File: src/rtl/load_store_unit_if.sv
// Core request/response and data-memory bus bundle for the load/store unit.
// master = core + memory side, slave = load_store_unit.
interface load_store_unit_if #(
  parameter int unsigned XLEN      = 32,
  parameter int unsigned ADDRWIDTH = 32,
  parameter int unsigned BUSWIDTH  = 32
);
  logic                 req_valid;
  logic                 req_ready;
  logic                 req_we;
  logic [2:0]           req_funct3;
  logic [XLEN-1:0]      req_addr;
  logic [XLEN-1:0]      req_wdata;
  logic                 resp_valid;
  logic                 resp_err;
  logic [XLEN-1:0]      resp_rdata;
  logic [ADDRWIDTH-1:0] data_rd_addr;
  logic [BUSWIDTH-1:0]  data_rd_data;
  logic [ADDRWIDTH-1:0] data_wr_addr;
  logic [BUSWIDTH-1:0]  data_wr_data;
  logic                 data_wren;

  modport master (
    output req_valid, req_we, req_funct3, req_addr, req_wdata, data_rd_data,
    input  req_ready, resp_valid, resp_err, resp_rdata,
           data_rd_addr, data_wr_addr, data_wr_data, data_wren
  );

  modport slave (
    input  req_valid, req_we, req_funct3, req_addr, req_wdata, data_rd_data,
    output req_ready, resp_valid, resp_err, resp_rdata,
           data_rd_addr, data_wr_addr, data_wr_data, data_wren
  );
endinterface

File: src/rtl/load_store_unit.sv
// RV32I load/store unit: one request at a time, sub-word loads are extracted
// and extended, sub-word stores are read-modify-write against a word memory.
module load_store_unit #(
  parameter int unsigned XLEN      = 32,
  parameter int unsigned ADDRWIDTH = 32,
  parameter int unsigned BUSWIDTH  = 32
) (
  input  logic              clk,
  input  logic              cpu_rst,
  load_store_unit_if.slave  bus
);

  typedef enum logic [2:0] {
    S_IDLE,
    S_RD,
    S_LD_DATA,
    S_ST_MERGE,
    S_WR,
    S_RESP
  } state_e;

  state_e               state_q, state_d;
  logic                 we_q, we_d;
  logic [2:0]           funct3_q, funct3_d;
  logic [ADDRWIDTH-1:0] addr_q, addr_d;
  logic [XLEN-1:0]      wdata_q, wdata_d;
  logic [XLEN-1:0]      rdata_q, rdata_d;
  logic                 err_q, err_d;

  logic                 req_err;
  logic [ADDRWIDTH-1:0] word_addr;
  logic [7:0]           ld_byte;
  logic [15:0]          ld_half;
  logic [XLEN-1:0]      ld_val;
  logic [BUSWIDTH-1:0]  st_merge;

  assign word_addr      = {addr_q[ADDRWIDTH-1:2], 2'b00};
  assign bus.resp_rdata = rdata_q;
  assign bus.resp_err   = err_q;

  // Illegal funct3 or misaligned access, judged on the incoming request.
  always_comb begin
    req_err = 1'b0;
    case (bus.req_funct3[1:0])
      2'b00:   req_err = 1'b0;
      2'b01:   req_err = bus.req_addr[0];
      2'b10:   req_err = |bus.req_addr[1:0];
      default: req_err = 1'b1;
    endcase
    if (bus.req_funct3[2] && (bus.req_we || bus.req_funct3[1])) begin
      req_err = 1'b1;
    end
  end

  // Load lane select and sign/zero extension.
  always_comb begin
    ld_byte = 8'h00;
    case (addr_q[1:0])
      2'd0:    ld_byte = bus.data_rd_data[7:0];
      2'd1:    ld_byte = bus.data_rd_data[15:8];
      2'd2:    ld_byte = bus.data_rd_data[23:16];
      default: ld_byte = bus.data_rd_data[31:24];
    endcase
    ld_half = addr_q[1] ? bus.data_rd_data[31:16] : bus.data_rd_data[15:0];
    case (funct3_q)
      3'b000:  ld_val = {{(XLEN-8){ld_byte[7]}}, ld_byte};
      3'b001:  ld_val = {{(XLEN-16){ld_half[15]}}, ld_half};
      3'b100:  ld_val = {{(XLEN-8){1'b0}}, ld_byte};
      3'b101:  ld_val = {{(XLEN-16){1'b0}}, ld_half};
      default: ld_val = XLEN'(bus.data_rd_data);
    endcase
  end

  // Sub-word store merge into the word just read back.
  always_comb begin
    st_merge = bus.data_rd_data;
    if (funct3_q[1:0] == 2'b00) begin
      case (addr_q[1:0])
        2'd0:    st_merge[7:0]   = wdata_q[7:0];
        2'd1:    st_merge[15:8]  = wdata_q[7:0];
        2'd2:    st_merge[23:16] = wdata_q[7:0];
        default: st_merge[31:24] = wdata_q[7:0];
      endcase
    end else if (addr_q[1]) begin
      st_merge[31:16] = wdata_q[15:0];
    end else begin
      st_merge[15:0] = wdata_q[15:0];
    end
  end

  always_ff @(posedge clk) begin
    if (cpu_rst) begin
      state_q  <= S_IDLE;
      we_q     <= 1'b0;
      funct3_q <= 3'b000;
      addr_q   <= '0;
      wdata_q  <= '0;
      rdata_q  <= '0;
      err_q    <= 1'b0;
    end else begin
      state_q  <= state_d;
      we_q     <= we_d;
      funct3_q <= funct3_d;
      addr_q   <= addr_d;
      wdata_q  <= wdata_d;
      rdata_q  <= rdata_d;
      err_q    <= err_d;
    end
  end

  // Bus strobes are decoded from the state register; the write strobe is
  // additionally gated by reset so an aborted operation never writes.
  always_comb begin
    state_d          = state_q;
    we_d             = we_q;
    funct3_d         = funct3_q;
    addr_d           = addr_q;
    wdata_d          = wdata_q;
    rdata_d          = rdata_q;
    err_d            = err_q;
    bus.req_ready    = 1'b0;
    bus.resp_valid   = 1'b0;
    bus.data_rd_addr = '0;
    bus.data_wr_addr = '0;
    bus.data_wr_data = '0;
    bus.data_wren    = 1'b0;

    case (state_q)
      S_IDLE: begin
        bus.req_ready = 1'b1;
        if (bus.req_valid) begin
          we_d     = bus.req_we;
          funct3_d = bus.req_funct3;
          addr_d   = ADDRWIDTH'(bus.req_addr);
          wdata_d  = bus.req_wdata;
          rdata_d  = '0;
          err_d    = req_err;
          if (req_err) begin
            state_d = S_RESP;
          end else if (bus.req_we && (bus.req_funct3[1:0] == 2'b10)) begin
            state_d = S_WR;
          end else begin
            state_d = S_RD;
          end
        end
      end
      S_RD: begin
        bus.data_rd_addr = word_addr;
        state_d          = we_q ? S_ST_MERGE : S_LD_DATA;
      end
      S_LD_DATA: begin
        rdata_d = ld_val;
        state_d = S_RESP;
      end
      S_ST_MERGE: begin
        bus.data_wren    = ~cpu_rst;
        bus.data_wr_addr = word_addr;
        bus.data_wr_data = st_merge;
        state_d          = S_RESP;
      end
      S_WR: begin
        bus.data_wren    = ~cpu_rst;
        bus.data_wr_addr = word_addr;
        bus.data_wr_data = BUSWIDTH'(wdata_q);
        state_d          = S_RESP;
      end
      S_RESP: begin
        bus.resp_valid = 1'b1;
        state_d        = S_IDLE;
      end
      default: state_d = S_IDLE;
    endcase
  end

endmodule
File: src/flat_wrapper.sv
// flat-port wrapper written by rule: the top's interface ports become plain ports
module load_store_unit_flat 
#(
  parameter int unsigned XLEN      = 32,
  parameter int unsigned ADDRWIDTH = 32,
  parameter int unsigned BUSWIDTH  = 32
)
  (clk, cpu_rst, bus_req_valid, bus_req_we, bus_req_funct3, bus_req_addr, bus_req_wdata, bus_data_rd_data, bus_req_ready, bus_resp_valid, bus_resp_err, bus_resp_rdata, bus_data_rd_addr, bus_data_wr_addr, bus_data_wr_data, bus_data_wren);
  load_store_unit_if #(.XLEN(XLEN), .ADDRWIDTH(ADDRWIDTH), .BUSWIDTH(BUSWIDTH)) bus_i ();
  input  logic clk;
  input  logic cpu_rst;
  input wire logic [$bits(bus_i.req_valid)-1:0] bus_req_valid;
  input wire logic [$bits(bus_i.req_we)-1:0] bus_req_we;
  input wire logic [$bits(bus_i.req_funct3)-1:0] bus_req_funct3;
  input wire logic [$bits(bus_i.req_addr)-1:0] bus_req_addr;
  input wire logic [$bits(bus_i.req_wdata)-1:0] bus_req_wdata;
  input wire logic [$bits(bus_i.data_rd_data)-1:0] bus_data_rd_data;
  output wire logic [$bits(bus_i.req_ready)-1:0] bus_req_ready;
  output wire logic [$bits(bus_i.resp_valid)-1:0] bus_resp_valid;
  output wire logic [$bits(bus_i.resp_err)-1:0] bus_resp_err;
  output wire logic [$bits(bus_i.resp_rdata)-1:0] bus_resp_rdata;
  output wire logic [$bits(bus_i.data_rd_addr)-1:0] bus_data_rd_addr;
  output wire logic [$bits(bus_i.data_wr_addr)-1:0] bus_data_wr_addr;
  output wire logic [$bits(bus_i.data_wr_data)-1:0] bus_data_wr_data;
  output wire logic [$bits(bus_i.data_wren)-1:0] bus_data_wren;
  assign bus_i.req_valid = bus_req_valid;
  assign bus_i.req_we = bus_req_we;
  assign bus_i.req_funct3 = bus_req_funct3;
  assign bus_i.req_addr = bus_req_addr;
  assign bus_i.req_wdata = bus_req_wdata;
  assign bus_i.data_rd_data = bus_data_rd_data;
  assign bus_req_ready = bus_i.req_ready;
  assign bus_resp_valid = bus_i.resp_valid;
  assign bus_resp_err = bus_i.resp_err;
  assign bus_resp_rdata = bus_i.resp_rdata;
  assign bus_data_rd_addr = bus_i.data_rd_addr;
  assign bus_data_wr_addr = bus_i.data_wr_addr;
  assign bus_data_wr_data = bus_i.data_wr_data;
  assign bus_data_wren = bus_i.data_wren;
  load_store_unit #(.XLEN(XLEN), .ADDRWIDTH(ADDRWIDTH), .BUSWIDTH(BUSWIDTH)) u_core (.clk(clk), .cpu_rst(cpu_rst), .bus(bus_i));
endmodule
File: config.mk
export PLATFORM = ihp-sg13g2
export DESIGN_NAME = load_store_unit_flat
export DESIGN_NICKNAME = d
export VERILOG_FILES = /design/src/rtl/load_store_unit_if.sv /design/src/rtl/load_store_unit.sv /design/src/flat_wrapper.sv
export SDC_FILE = /design/constraint.sdc
export NUM_CORES = 1
export LEC_CHECK = 0
export ABC_AREA = 1
export BUFFER_PORTS_ARGS = -buffer_cell sg13g2_buf_2
export CORE_MARGIN = 20
export CORE_UTILIZATION = 30
export DETAILED_ROUTE_END_ITERATION = 12
export HOLD_SLACK_MARGIN = 0.06
export PLACE_DENSITY = 0.58
export SETUP_SLACK_MARGIN = 0.02
export SLEW_MARGIN = 15
export SYNTH_ARGS = -nofsm -noshare
export SYNTH_HDL_FRONTEND = slang
export SYNTH_SLANG_ARGS = --single-unit
File: constraint.sdc
create_clock -name clk -period 1.2 [get_ports clk]
set_clock_uncertainty 0.15 [all_clocks]
set_input_delay 0.06 -clock clk [delete_from_list [all_inputs] [get_ports clk]]
set_output_delay 0.06 -clock clk [all_outputs]
set_load 0.05 [all_outputs]
## Word-level counts from Yosys, hierarchy flattened

Cells that the tools add are included.

- Bits in registers: 104
- Input port bits: 103
- Logic and storage cells: 61

- Reduce and logical (&&, ||, !) cells: 15
- Muxes and demuxes: 25
- Eq/ne operators: 13
- Bitwise logic cells: 1

Operators by type and width:

| operator | count |
|---|---|
| two-way mux 32 bit | 4 |
| one-hot mux 32 bit (2 select lines) | 2 |
| one-hot mux 32 bit (4 select lines) | 1 |
| two-way mux 16 bit | 3 |
| two-way mux 8 bit | 4 |
| one-hot mux 8 bit (3 select lines) | 1 |
| == test 3 bit (second input constant) | 4 |
| two-way mux 3 bit | 3 |
| one-hot mux 3 bit (3 select lines) | 1 |
| == test 3 x 1 -> 1 bit (second input constant) | 2 |
| == test 3 x 2 -> 1 bit (second input constant) | 2 |
| zero test 2 bit | 3 |
| zero test 3 bit | 2 |
| OR reduction 3 bit | 2 |
| two-way mux 1 bit | 5 |
| == test 2 x 1 -> 1 bit (second input constant) | 2 |
| == test 2 bit (second input constant) | 2 |
| AND reduction 2 bit | 2 |
| OR reduction 2 bit | 2 |
| one-hot mux 1 bit (3 select lines) | 1 |
| logical AND 1 bit | 2 |
| != test 2 bit (second input constant) | 1 |
| nonzero test 2 bit | 1 |
| logical OR 1 bit | 1 |
| NOT 1 bit | 1 |

## Logic depth before layout (Yosys ltp)

Gate-level depths: netlist (run 1).

- Depth in word-level cells: 6
- Mapped depth: 12
- Depth with buffers taken out: 9

## Worst setup path after synthesis (run 1)

OpenSTA, ideal clock, no wires.

- Kind: register -> output
- From: register u_core.funct3_q[0]
- To: output bus_data_wr_data[0]
- Data arrival time: 1,183 ps
- Setup slack: -193 ps
- Cell stages (with the launch flop): 8
- Path buffers: 2
- Cell sequence: dfrbpq_1 -> nor2_2 -> buf_8 -> nand2_2 -> nand2_2 -> a21o_2 -> buf_8 -> o21ai_1

- Cells in the longest elaborated chain, start to end: 3

Ends and longest elaborated chain:

| what | RTL line | text |
|---|---|---|
| start, declared | load_store_unit.sv:24 | `logic [2:0] funct3_q, funct3_d;` |
| start signal, assigned | load_store_unit.sv:103 | `funct3_q <= funct3_d;` |
| zero test 2 bit | load_store_unit.sv:77 | `if (funct3_q[1:0] == 2'b00) begin` |
| two-way mux 32 bit | load_store_unit.sv:77 |  |
| one-hot mux 32 bit (2 select lines) | load_store_unit.sv:128 | `case (state_q)` |
| end, declared | flat_wrapper.sv:24 | `output wire logic [$bits(bus_i.data_wr_data)-1:0] bus_data_wr_data;` |

Every way passes these cells.

## Worst setup path in the final report (run 1)

- From: register u_core.state_q[0]
- To: output bus_data_wr_data[29]

- Cells in the longest elaborated chain, start to end: 2
- Elaborated cells on any way between the ends: 3
- Those cells by class: 2 x eq/ne; 1 x mux

Ends and longest elaborated chain:

| what | RTL line | text |
|---|---|---|
| start, declared | load_store_unit.sv:22 | `state_e state_q, state_d;` |
| start signal, assigned | load_store_unit.sv:101 | `state_q <= state_d;` |
| == test 3 bit or == test 3 x 2 -> 1 bit (tied branches) | load_store_unit.sv:128 |  |
| one-hot mux 32 bit (2 select lines) (*) | load_store_unit.sv:128 |  |

Every way passes the cells marked *; elsewhere a longest branch is shown, timed or not.

==> results of run 1 <==
-- registers in the layout (all words and copies together), names as in the netlist --
| register | flops |
|---|---|
| u_core.wdata_q | 32 |
| u_core.we_q | 1 |
| u_core.bus.resp_rdata | 32 |
| u_core.addr_q | 32 |
| u_core.funct3_q | 3 |
| u_core.bus.resp_err | 1 |
| u_core.state_q | 3 |
-- cell usage after synthesis (8+ instances only) --
cell        n
o21ai_1   135
a21oi_1   108
dfrbpq_1  104
inv_1      99
nand2_1    92
nor2_1     81
nand2_2    43
nand3_1    41
a21oi_2    22
buf_1      22
buf_2      19
buf_4      19
a22oi_1    18
a221oi_1    9
nor3_1      9
nor2_2      8
-- path summary, 6_finish.rpt --
path | endpoint | slack [ps] | depth (start not counted)
hold / removal | u_core.bus.resp_rdata[12] | 90 | 7
hold reg to reg | u_core.wdata_q[30] | 140 | 2
setup / recovery | bus_data_wr_data[29] | -380 | 8
setup reg to reg | u_core.bus.resp_rdata[28] | -330 | 14
-- per-layer routing --
layer | share of wire [%] | up-vias | GRT usage, % | routed length (µm)
Metal1 | - | 4073 | - | -
Metal2 | 50 | 3711 | 22.0 | 21800
Metal3 | 43 | 322 | 14.3 | 18400
Metal4 | 6.9 | 2 | 0.641 | 2970
Metal5 | 0.0093 | - | 0 | 4
-- report_power, final --
part           switching [mW]  internal (mW)  total (mW)
sequential              0.246           5.88        6.13
clock                    1.10           2.02        3.12
combinational            5.33           5.48        10.8
total                    6.67           13.4        20.1
-- final cells by class --
| class | count | area [µm²] |
|---|---|---|
| clock buffer | 17 | 749 |
| clock inverter | 8 | 43.5 |
| fill | 2000 | 16500 |
| inverter | 109 | 691 |
| multi-input combinational | 580 | 5690 |
| sequential | 104 | 5110 |
| tie | 108 | 784 |
| timing repair buffer | 563 | 8700 |
-- logic make-up after synthesis --
family          share of synthesized area, %
other cells                            0.122
compound gates                          24.7
buf+inv                                 12.7
simple gates                            19.5
xor+xnor                               0.122
flops                                   42.8
-- stage by stage --
stage                     power [mW]  TNS (ps)  std cells  hold WS [ps]  cell area, µm²
after floorplan                 10.5     -1480        970          9.51           12700
after global placement          12.8     -3300       1312          80.7           15800
after detailed placement        12.9     -4870       1313          90.0           15800
after CTS                       17.2    -26240       1466          65.5           19500
after global routing            20.9    -52720       1489          72.1           21800
final                           20.1    -37220       1489          89.2           21800
-- timing repair --
action	CTS	global route
hold buffers	102	1
resized for setup	188	236
cloned	0	0
endpoints found under the setup margin	174	196
pin swaps	35	77
setup buffers	26	38
endpoints found under the hold margin	103	1
-- critical path: cells and delay by family, from the launching register on --
kind,cells,cell delay [ps]
buffers and inverters,5,490
flip-flops,1,200
AND/OR/NAND/NOR,2,290
AO/OA/AOI/OAI,1,90
==> results_dict.tcl, run 1 <==
set metrics [dict create \
    status "finished, violations left" \
    violations "max-fanout violations, negative setup slack" \
    nets 1586 \
    grt_pass1_wl_mm 58.3 \
    synth_area_mm2 0.0119 \
    antenna_found_initial 1 \
    power_density_mw_per_mm2 921 \
    num_vias 8108 \
    crit_top_cell "buf_8" \
    hp-class "in -> reg" \
    min_period_over_period_pct 132 \
    ys.flop_type "dfrbpq_1" \
    fp.dieH_um 239 \
    grt_pass1_vias 8059 \
    crit_path_start_kind "flip-flop" \
    crit_type "reg -> out" \
    cts.sinks 104 \
    worstPathCellList "inv_2, nor3_2, buf_8, buf_8, buf_16, nand3_1, o21ai_1, buf_4" \
    yosys_warnings 1 \
    layout_commonest_cell "buf_2" \
    post-place-ws_ps -107 \
    cap_violations 0 \
    yosysSeqAreaShare_pct 42.8 \
    ys_top_cells_by_area "dfrbpq_1 (43%), o21ai_1 (10%), a21oi_1 (8.2%), nand2_1 (5.6%), nor2_1 (4.9%)" \
    ios 235 \
    final-max-slew-violation-count 0 \
    cts_tree "done" \
    num_antenna_cells 0 \
    ys_types 29 \
    grt_overflow 0 \
    final_util_pct 56.8 \
    core_area_mm2 0.0383 \
    final_layout_size_suffix_gt1_share_pct 37.7 \
    gp_congestion 0.609 \
    die_x_um 239 \
    max_slew.worst_pin.slew_ps 255 \
    crit_slowest_cell "dfrbpq_2" \
    crit_path_end_kind "primary output" \
    drc 0 \
    synth_top_area_share_pct 42.8 \
    initial_core_util_pct 31.1 \
    rsz0062_at_grt "true" \
    critPathLaunch "u_core.state_q[0]" \
    hpwlAfterDp_mm 30.3 \
    drt-initial-drc-count 520 \
    io_buffers 230 \
    p_leak_nw 1280 \
    wl_mm 43.2 \
    slowest_delay_ps 200 \
    drv_fanout 1 \
    cts.clk_slew.worst_paths_ps 30 \
    ir_worst_vdd_mv 27.1 \
    r2r_start "u_core.addr_q[1]" \
    final_cell_mix "buf_2 (161), o21ai_1 (135), buf_8 (114)" \
    synth_seq_cells 104 \
    viasPerCell 5.45 \
    setup_ws_ps -382 \
    synth_top_cell_by_area "dfrbpq_1" \
    finalSetupViolations 184 \
    avgSynthCellArea_um2 13.8 \
    h-tree-depth 4 \
    area_growth_pct 82.8 \
    root_buffer "buf_8" \
    crit_fanout 8 \
    period_minus_slack_ps 1580 \
    hp-start "bus_data_rd_data[12]" \
    synthCells 864 \
    design.die.area_mm2 0.0572 \
    grt_max_degree 17 \
    dr.pass1.iters 5 \
    cp.arrival_ps 1370 \
    hold_violations 0 \
    rows 51 \
    cts_max_path_buffers 2 \
    max_freq_mhz 632 \
    detail-route-antenna-nets 0 \
    tap_cells 0 \
    worstSkewPairLatency_ps 310 \
    required_ps 990 \
    grtUsageTotal_pct 9.01 \
    cts_buffers 17 \
    relSlewSlack_pct 89.8 \
    wl_per_cell_um 29.0 \
]
Note: power is estimated with default switching activity, not from simulation.
==> run 2: changes to the inputs <==
GPL_ROUTABILITY_DRIVEN = 0   (was unset)
REMOVE_ABC_BUFFERS = 1   (was unset)
==> results_dict.tcl, run 2 (synthesis gave the netlist of run 1 again) <==
set metrics [dict create \
    final_layout_size_suffix_gt1_share_pct 41.7 \
    multi_input_area_mm2 0.00585 \
    viasPerCell 5.40 \
    status "finished, violations left" \
    critPathLaunch "u_core.state_q[0]" \
    p_sw_share_pct 32.8 \
    p_sw_mw 6.84 \
    cts_max_path_buffers 2 \
    dr.pass1.iters 6 \
    detail-route-antenna-nets 0 \
    finalSetupViolations 195 \
    p_clk_share_pct 14.9 \
    grt_pass1_vias 8184 \
    ir_worst_vdd_mv 18.5 \
    seq_power_share_pct 29.5 \
    initial_core_util_pct 31.1 \
    die_x_um 239 \
    num-fill-cells 2023 \
    hold_violations 0 \
    design_area_mm2 0.0225 \
    p_int_mw 14.0 \
    grtUsageTotal_pct 9.49 \
    ios 235 \
    regArea_mm2 0.00510 \
    crit_type "reg -> out" \
    cts.sinks 104 \
    final-max-slew-violation-count 0 \
    p_leak_nw 1240 \
    num_antenna_cells 0 \
    area_growth_pct 88.6 \
    wl_mm 42.3 \
    grt_max_degree 17 \
    crit_path_end_kind "primary output" \
    dpl_cell_area_mm2 0.0160 \
    min_period_over_period_pct 137 \
    max_slew.worst_pin.slew_ps 271 \
    r2r_start "u_core.state_q[0]" \
    num_vias 8090 \
    drv_fanout 1 \
    layout_commonest_cell "buf_2" \
    cp.arrival_ps 1430 \
    root_buffer "buf_8" \
    cap_violations 0 \
    design.die.area_mm2 0.0572 \
    fp.dieH_um 239 \
    hpwlAfterDp_mm 29.6 \
    wl_per_cell_um 28.2 \
    combPwrFrac_pct 55.6 \
    hp-start "bus_data_rd_data[30]" \
    crit_fanout 3 \
    stdcell_count 1498 \
    worstSkewPairLatency_ps 300 \
    io_buffers 230 \
    cts_buffers 17 \
    antenna_found_initial 0 \
    fin_hold_ws_ps 78.4 \
    rows 51 \
    fin_setup_tns_ps -46270 \
    violations "max-fanout violations, negative setup slack" \
    crit_path_start_kind "flip-flop" \
    drt-initial-drc-count 605 \
    h-tree-depth 4 \
    hp-class "in -> reg" \
    rsz0062_at_grt "true" \
    cts_tree "done" \
    relSlewSlack_pct 89.2 \
    drc 0 \
    cts.clk_slew.worst_paths_ps 30 \
    core_area_mm2 0.0383 \
    setup_ws_ps -443 \
    tap_cells 0 \
    period_minus_slack_ps 1640 \
    grt_pass1_wl_mm 61.1 \
    power_density_mw_per_mm2 927 \
    dp.cells 1320 \
    grt_overflow 0 \
    nets 1595 \
    max_freq_mhz 609 \
    final_cell_mix "buf_2 (169), o21ai_1 (135), buf_8 (126)" \
    required_ps 990 \
]
-- run 2: changes by cell type in the layout (fill, tap and decap cells not counted), sizes merged --
cell / before / now
buf: 477 / 487
dlygate4sd3: 103 / 102
-- run 2: critical path: stages (launching register included) --
cell and delay (ps):
dfrbpq_2 200, buf_8 80, nor2_2 90, nand2_2 90, buf_8 90, a21o_2 160
o21ai_1 210, buf_4 200
-- run 2: timing repair --
item / 4_1_cts / 5_1_grt
hold buffers: 102 / 0
resized for setup: 406 / 90
setup buffers: 28 / 55
setup endpoints to repair: 189 / 198
pin swaps: 64 / 90
hold endpoints to repair: 104 / 0
-- run 2: power by group through the flow --
stage | registers, mW | logic [mW] | clock network, mW
finish | 6.14 | 11.6 | 3.11
global route | 6.19 | 12.2 | 3.32
CTS | 6.11 | 9.92 | 3.18
detailed placement | 6.14 | 6.86 | 0
global placement | 6.12 | 6.81 | 0
floorplan | 6.34 | 3.42 | 0
-- run 2: final timing paths --
path / to / slack (ps) / cells past startpoint
hold reg to reg: u_core.bus.resp_rdata[17] / 140 / 2
setup / recovery: bus_data_wr_data[2] / -440 / 7
hold / removal: u_core.bus.resp_rdata[14] / 80 / 7
setup reg to reg: u_core.addr_q[27] / -240 / 12
-- run 2: layout make-up --
class | count | area share (%)
Clock inverter | 8 | 0.194
Sequential cell | 104 | 22.7
Clock buffer | 17 | 3.34
Tie cell | 108 | 3.49
Multi-Input combinational cell | 580 | 26.1
Timing Repair Buffer | 572 | 41.1
Inverter | 109 | 3.05
-- run 2: through the flow --
step	total power [mW]	util, %	worst slack (ps)
global placement	12.9	41.8	-161
CTS	19.2	55.9	-395
detailed placement	13.0	41.8	-178
global route	21.7	58.6	-519
finish	20.8	58.6	-443
floorplan	9.76	-	-1660
-- run 2: layer usage --
metal   vias up  routed length (µm)  global-route usage (%)
Metal2     3703               22400                    24.0
Metal1     4095                   -                       -
Metal4        3                1860                   0.369
Metal5        -                  41                       0
Metal3      289               18000                    14.6
==> run 3: changes to the inputs <==
CORE_UTILIZATION = 48   (was 30)
PLACE_DENSITY = 0.84   (was 0.58)
==> results_dict.tcl, run 3 (synthesis gave the netlist of run 1 again) <==
set metrics [dict create \
    grt_pass1_wl_mm 64.9 \
    worstSkewPairLatency_ps 310 \
    regArea_mm2 0.00511 \
    h-tree-depth 4 \
    required_ps 990 \
    crit_path_start_kind "flip-flop" \
    final-max-slew-violation-count 0 \
    fp.dieH_um 197 \
    setup_ws_ps -618 \
    drv_fanout 1 \
    crit_path_end_kind "primary output" \
    io_buffers 230 \
    worstPathCellList "inv_4, nor3_2, buf_2, buf_8, buf_8, nand3_1, o21ai_1, buf_4" \
    period_minus_slack_ps 1820 \
    final_util_pct 93.7 \
    p_total_mw 21.9 \
    power_density_mw_per_mm2 986 \
    cts.sinks 104 \
    nets 1610 \
    tap_cells 0 \
    cts.clk_slew.worst_paths_ps 30 \
    cts_tree "done" \
    finalSetupViolations 199 \
    grt_overflow 0 \
    antenna_found_initial 0 \
    initial_core_util_pct 50.2 \
    cap_violations 0 \
    hp-class "in -> reg" \
    slowest_delay_ps 220 \
    viasPerCell 6.93 \
    final_cell_mix "buf_2 (171), o21ai_1 (135), buf_1 (126)" \
    dpl_cell_area_mm2 0.0155 \
    wl_mm 61.3 \
    drc 0 \
    cts_buffers 17 \
    ir_worst_vdd_mv 12.2 \
    grt_pass1_vias 8466 \
    min_period_over_period_pct 151 \
    violations "max-fanout violations, negative setup slack" \
    cp.arrival_ps 1610 \
    relSlewSlack_pct 88.8 \
    p_leak_nw 448 \
    dr.pass1.iters 7 \
    num-fill-cells 349 \
    rows 40 \
    layout_commonest_cell "buf_2" \
    max_freq_mhz 550 \
    root_buffer "buf_8" \
    final_layout_size_suffix_gt1_share_pct 38.1 \
    wl_per_cell_um 40.5 \
    design.die.area_mm2 0.0390 \
    drt-initial-drc-count 1719 \
    stdcell_count 1513 \
    rsz0062_at_grt "true" \
    multi_input_area_mm2 0.00571 \
    dp.cells 1287 \
    cts_max_path_buffers 2 \
    core_area_mm2 0.0237 \
    ios 235 \
    fin_hold_ws_ps 128 \
    grtUsageTotal_pct 14.9 \
    hold_violations 0 \
    crit_slowest_cell "dfrbpq_2" \
    detail-route-antenna-nets 0 \
    grt_max_degree 17 \
    crit_top_cell "buf_8" \
    area_growth_pct 86.8 \
    num_vias 10500 \
    hpwlAfterDp_mm 26.5 \
    max_slew.worst_pin.slew_ps 280 \
    status "finished, violations left" \
    die_x_um 197 \
    crit_fanout 8 \
    num_antenna_cells 0 \
    crit_type "reg -> out" \
    design_area_mm2 0.0222 \
]
[run 3: report_power, final]
part	switching (mW)	internal [mW]	total, mW
logic	6.45	5.98	12.4
registers	0.399	5.88	6.28
clock network	1.21	2.02	3.23
[run 3: critical path: cells and delay by family, from the launching register on]
| family | cells | cell delay (ps) |
|---|---|---|
| flops | 1 | 220 |
| buf+inv | 5 | 600 |
| simple gates | 2 | 360 |
| compound gates | 1 | 120 |
[run 3: routing by layer]
metal / up-vias / GRT usage [%] / wire, µm / share of wire (%)
Metal5: - / 0.188 / 803 / 1.3
Metal4: 117 / 2.59 / 11800 / 19
Metal3: 1395 / 21.6 / 23200 / 38
Metal2: 4859 / 37.4 / 25500 / 42
Metal1: 4120 / - / - / -
[run 3: final timing paths]
kind	start	to	slack, ps	cells after the start
max reg2reg	u_core.addr_q[1]	u_core.bus.resp_rdata[14]	-410	13
min	cpu_rst	u_core.bus.resp_rdata[15]	130	3
min reg2reg	u_core.bus.resp_rdata[30]	u_core.bus.resp_rdata[30]	160	2
max	u_core.state_q[1]	bus_data_wr_data[4]	-620	8
[run 3: repair_timing]
item,4_1_cts,5_1_grt
hold buffers,102,0
pin swaps,44,72
hold endpoints to repair,104,0
setup buffers,45,66
setup endpoints to repair,184,195
gates resized for setup,320,162
[run 3: area by class of cell]
| type | instances | area share, % |
|---|---|---|
| Sequential cell | 104 | 23.0 |
| Timing Repair Buffer | 587 | 41.2 |
| Inverter | 109 | 3.08 |
| Clock inverter | 8 | 0.196 |
| Multi-Input combinational cell | 580 | 25.7 |
| Tie cell | 108 | 3.52 |
| Clock buffer | 17 | 3.37 |
[run 3: stage by stage]
stage	setup slack, ps	TNS (ps)
final	-618	-61590
after global routing	-669	-68150
after CTS	-383	-28870
after detailed placement	-82.5	-2080
after global placement	-44.1	-686
after floorplan	-1660	-145340
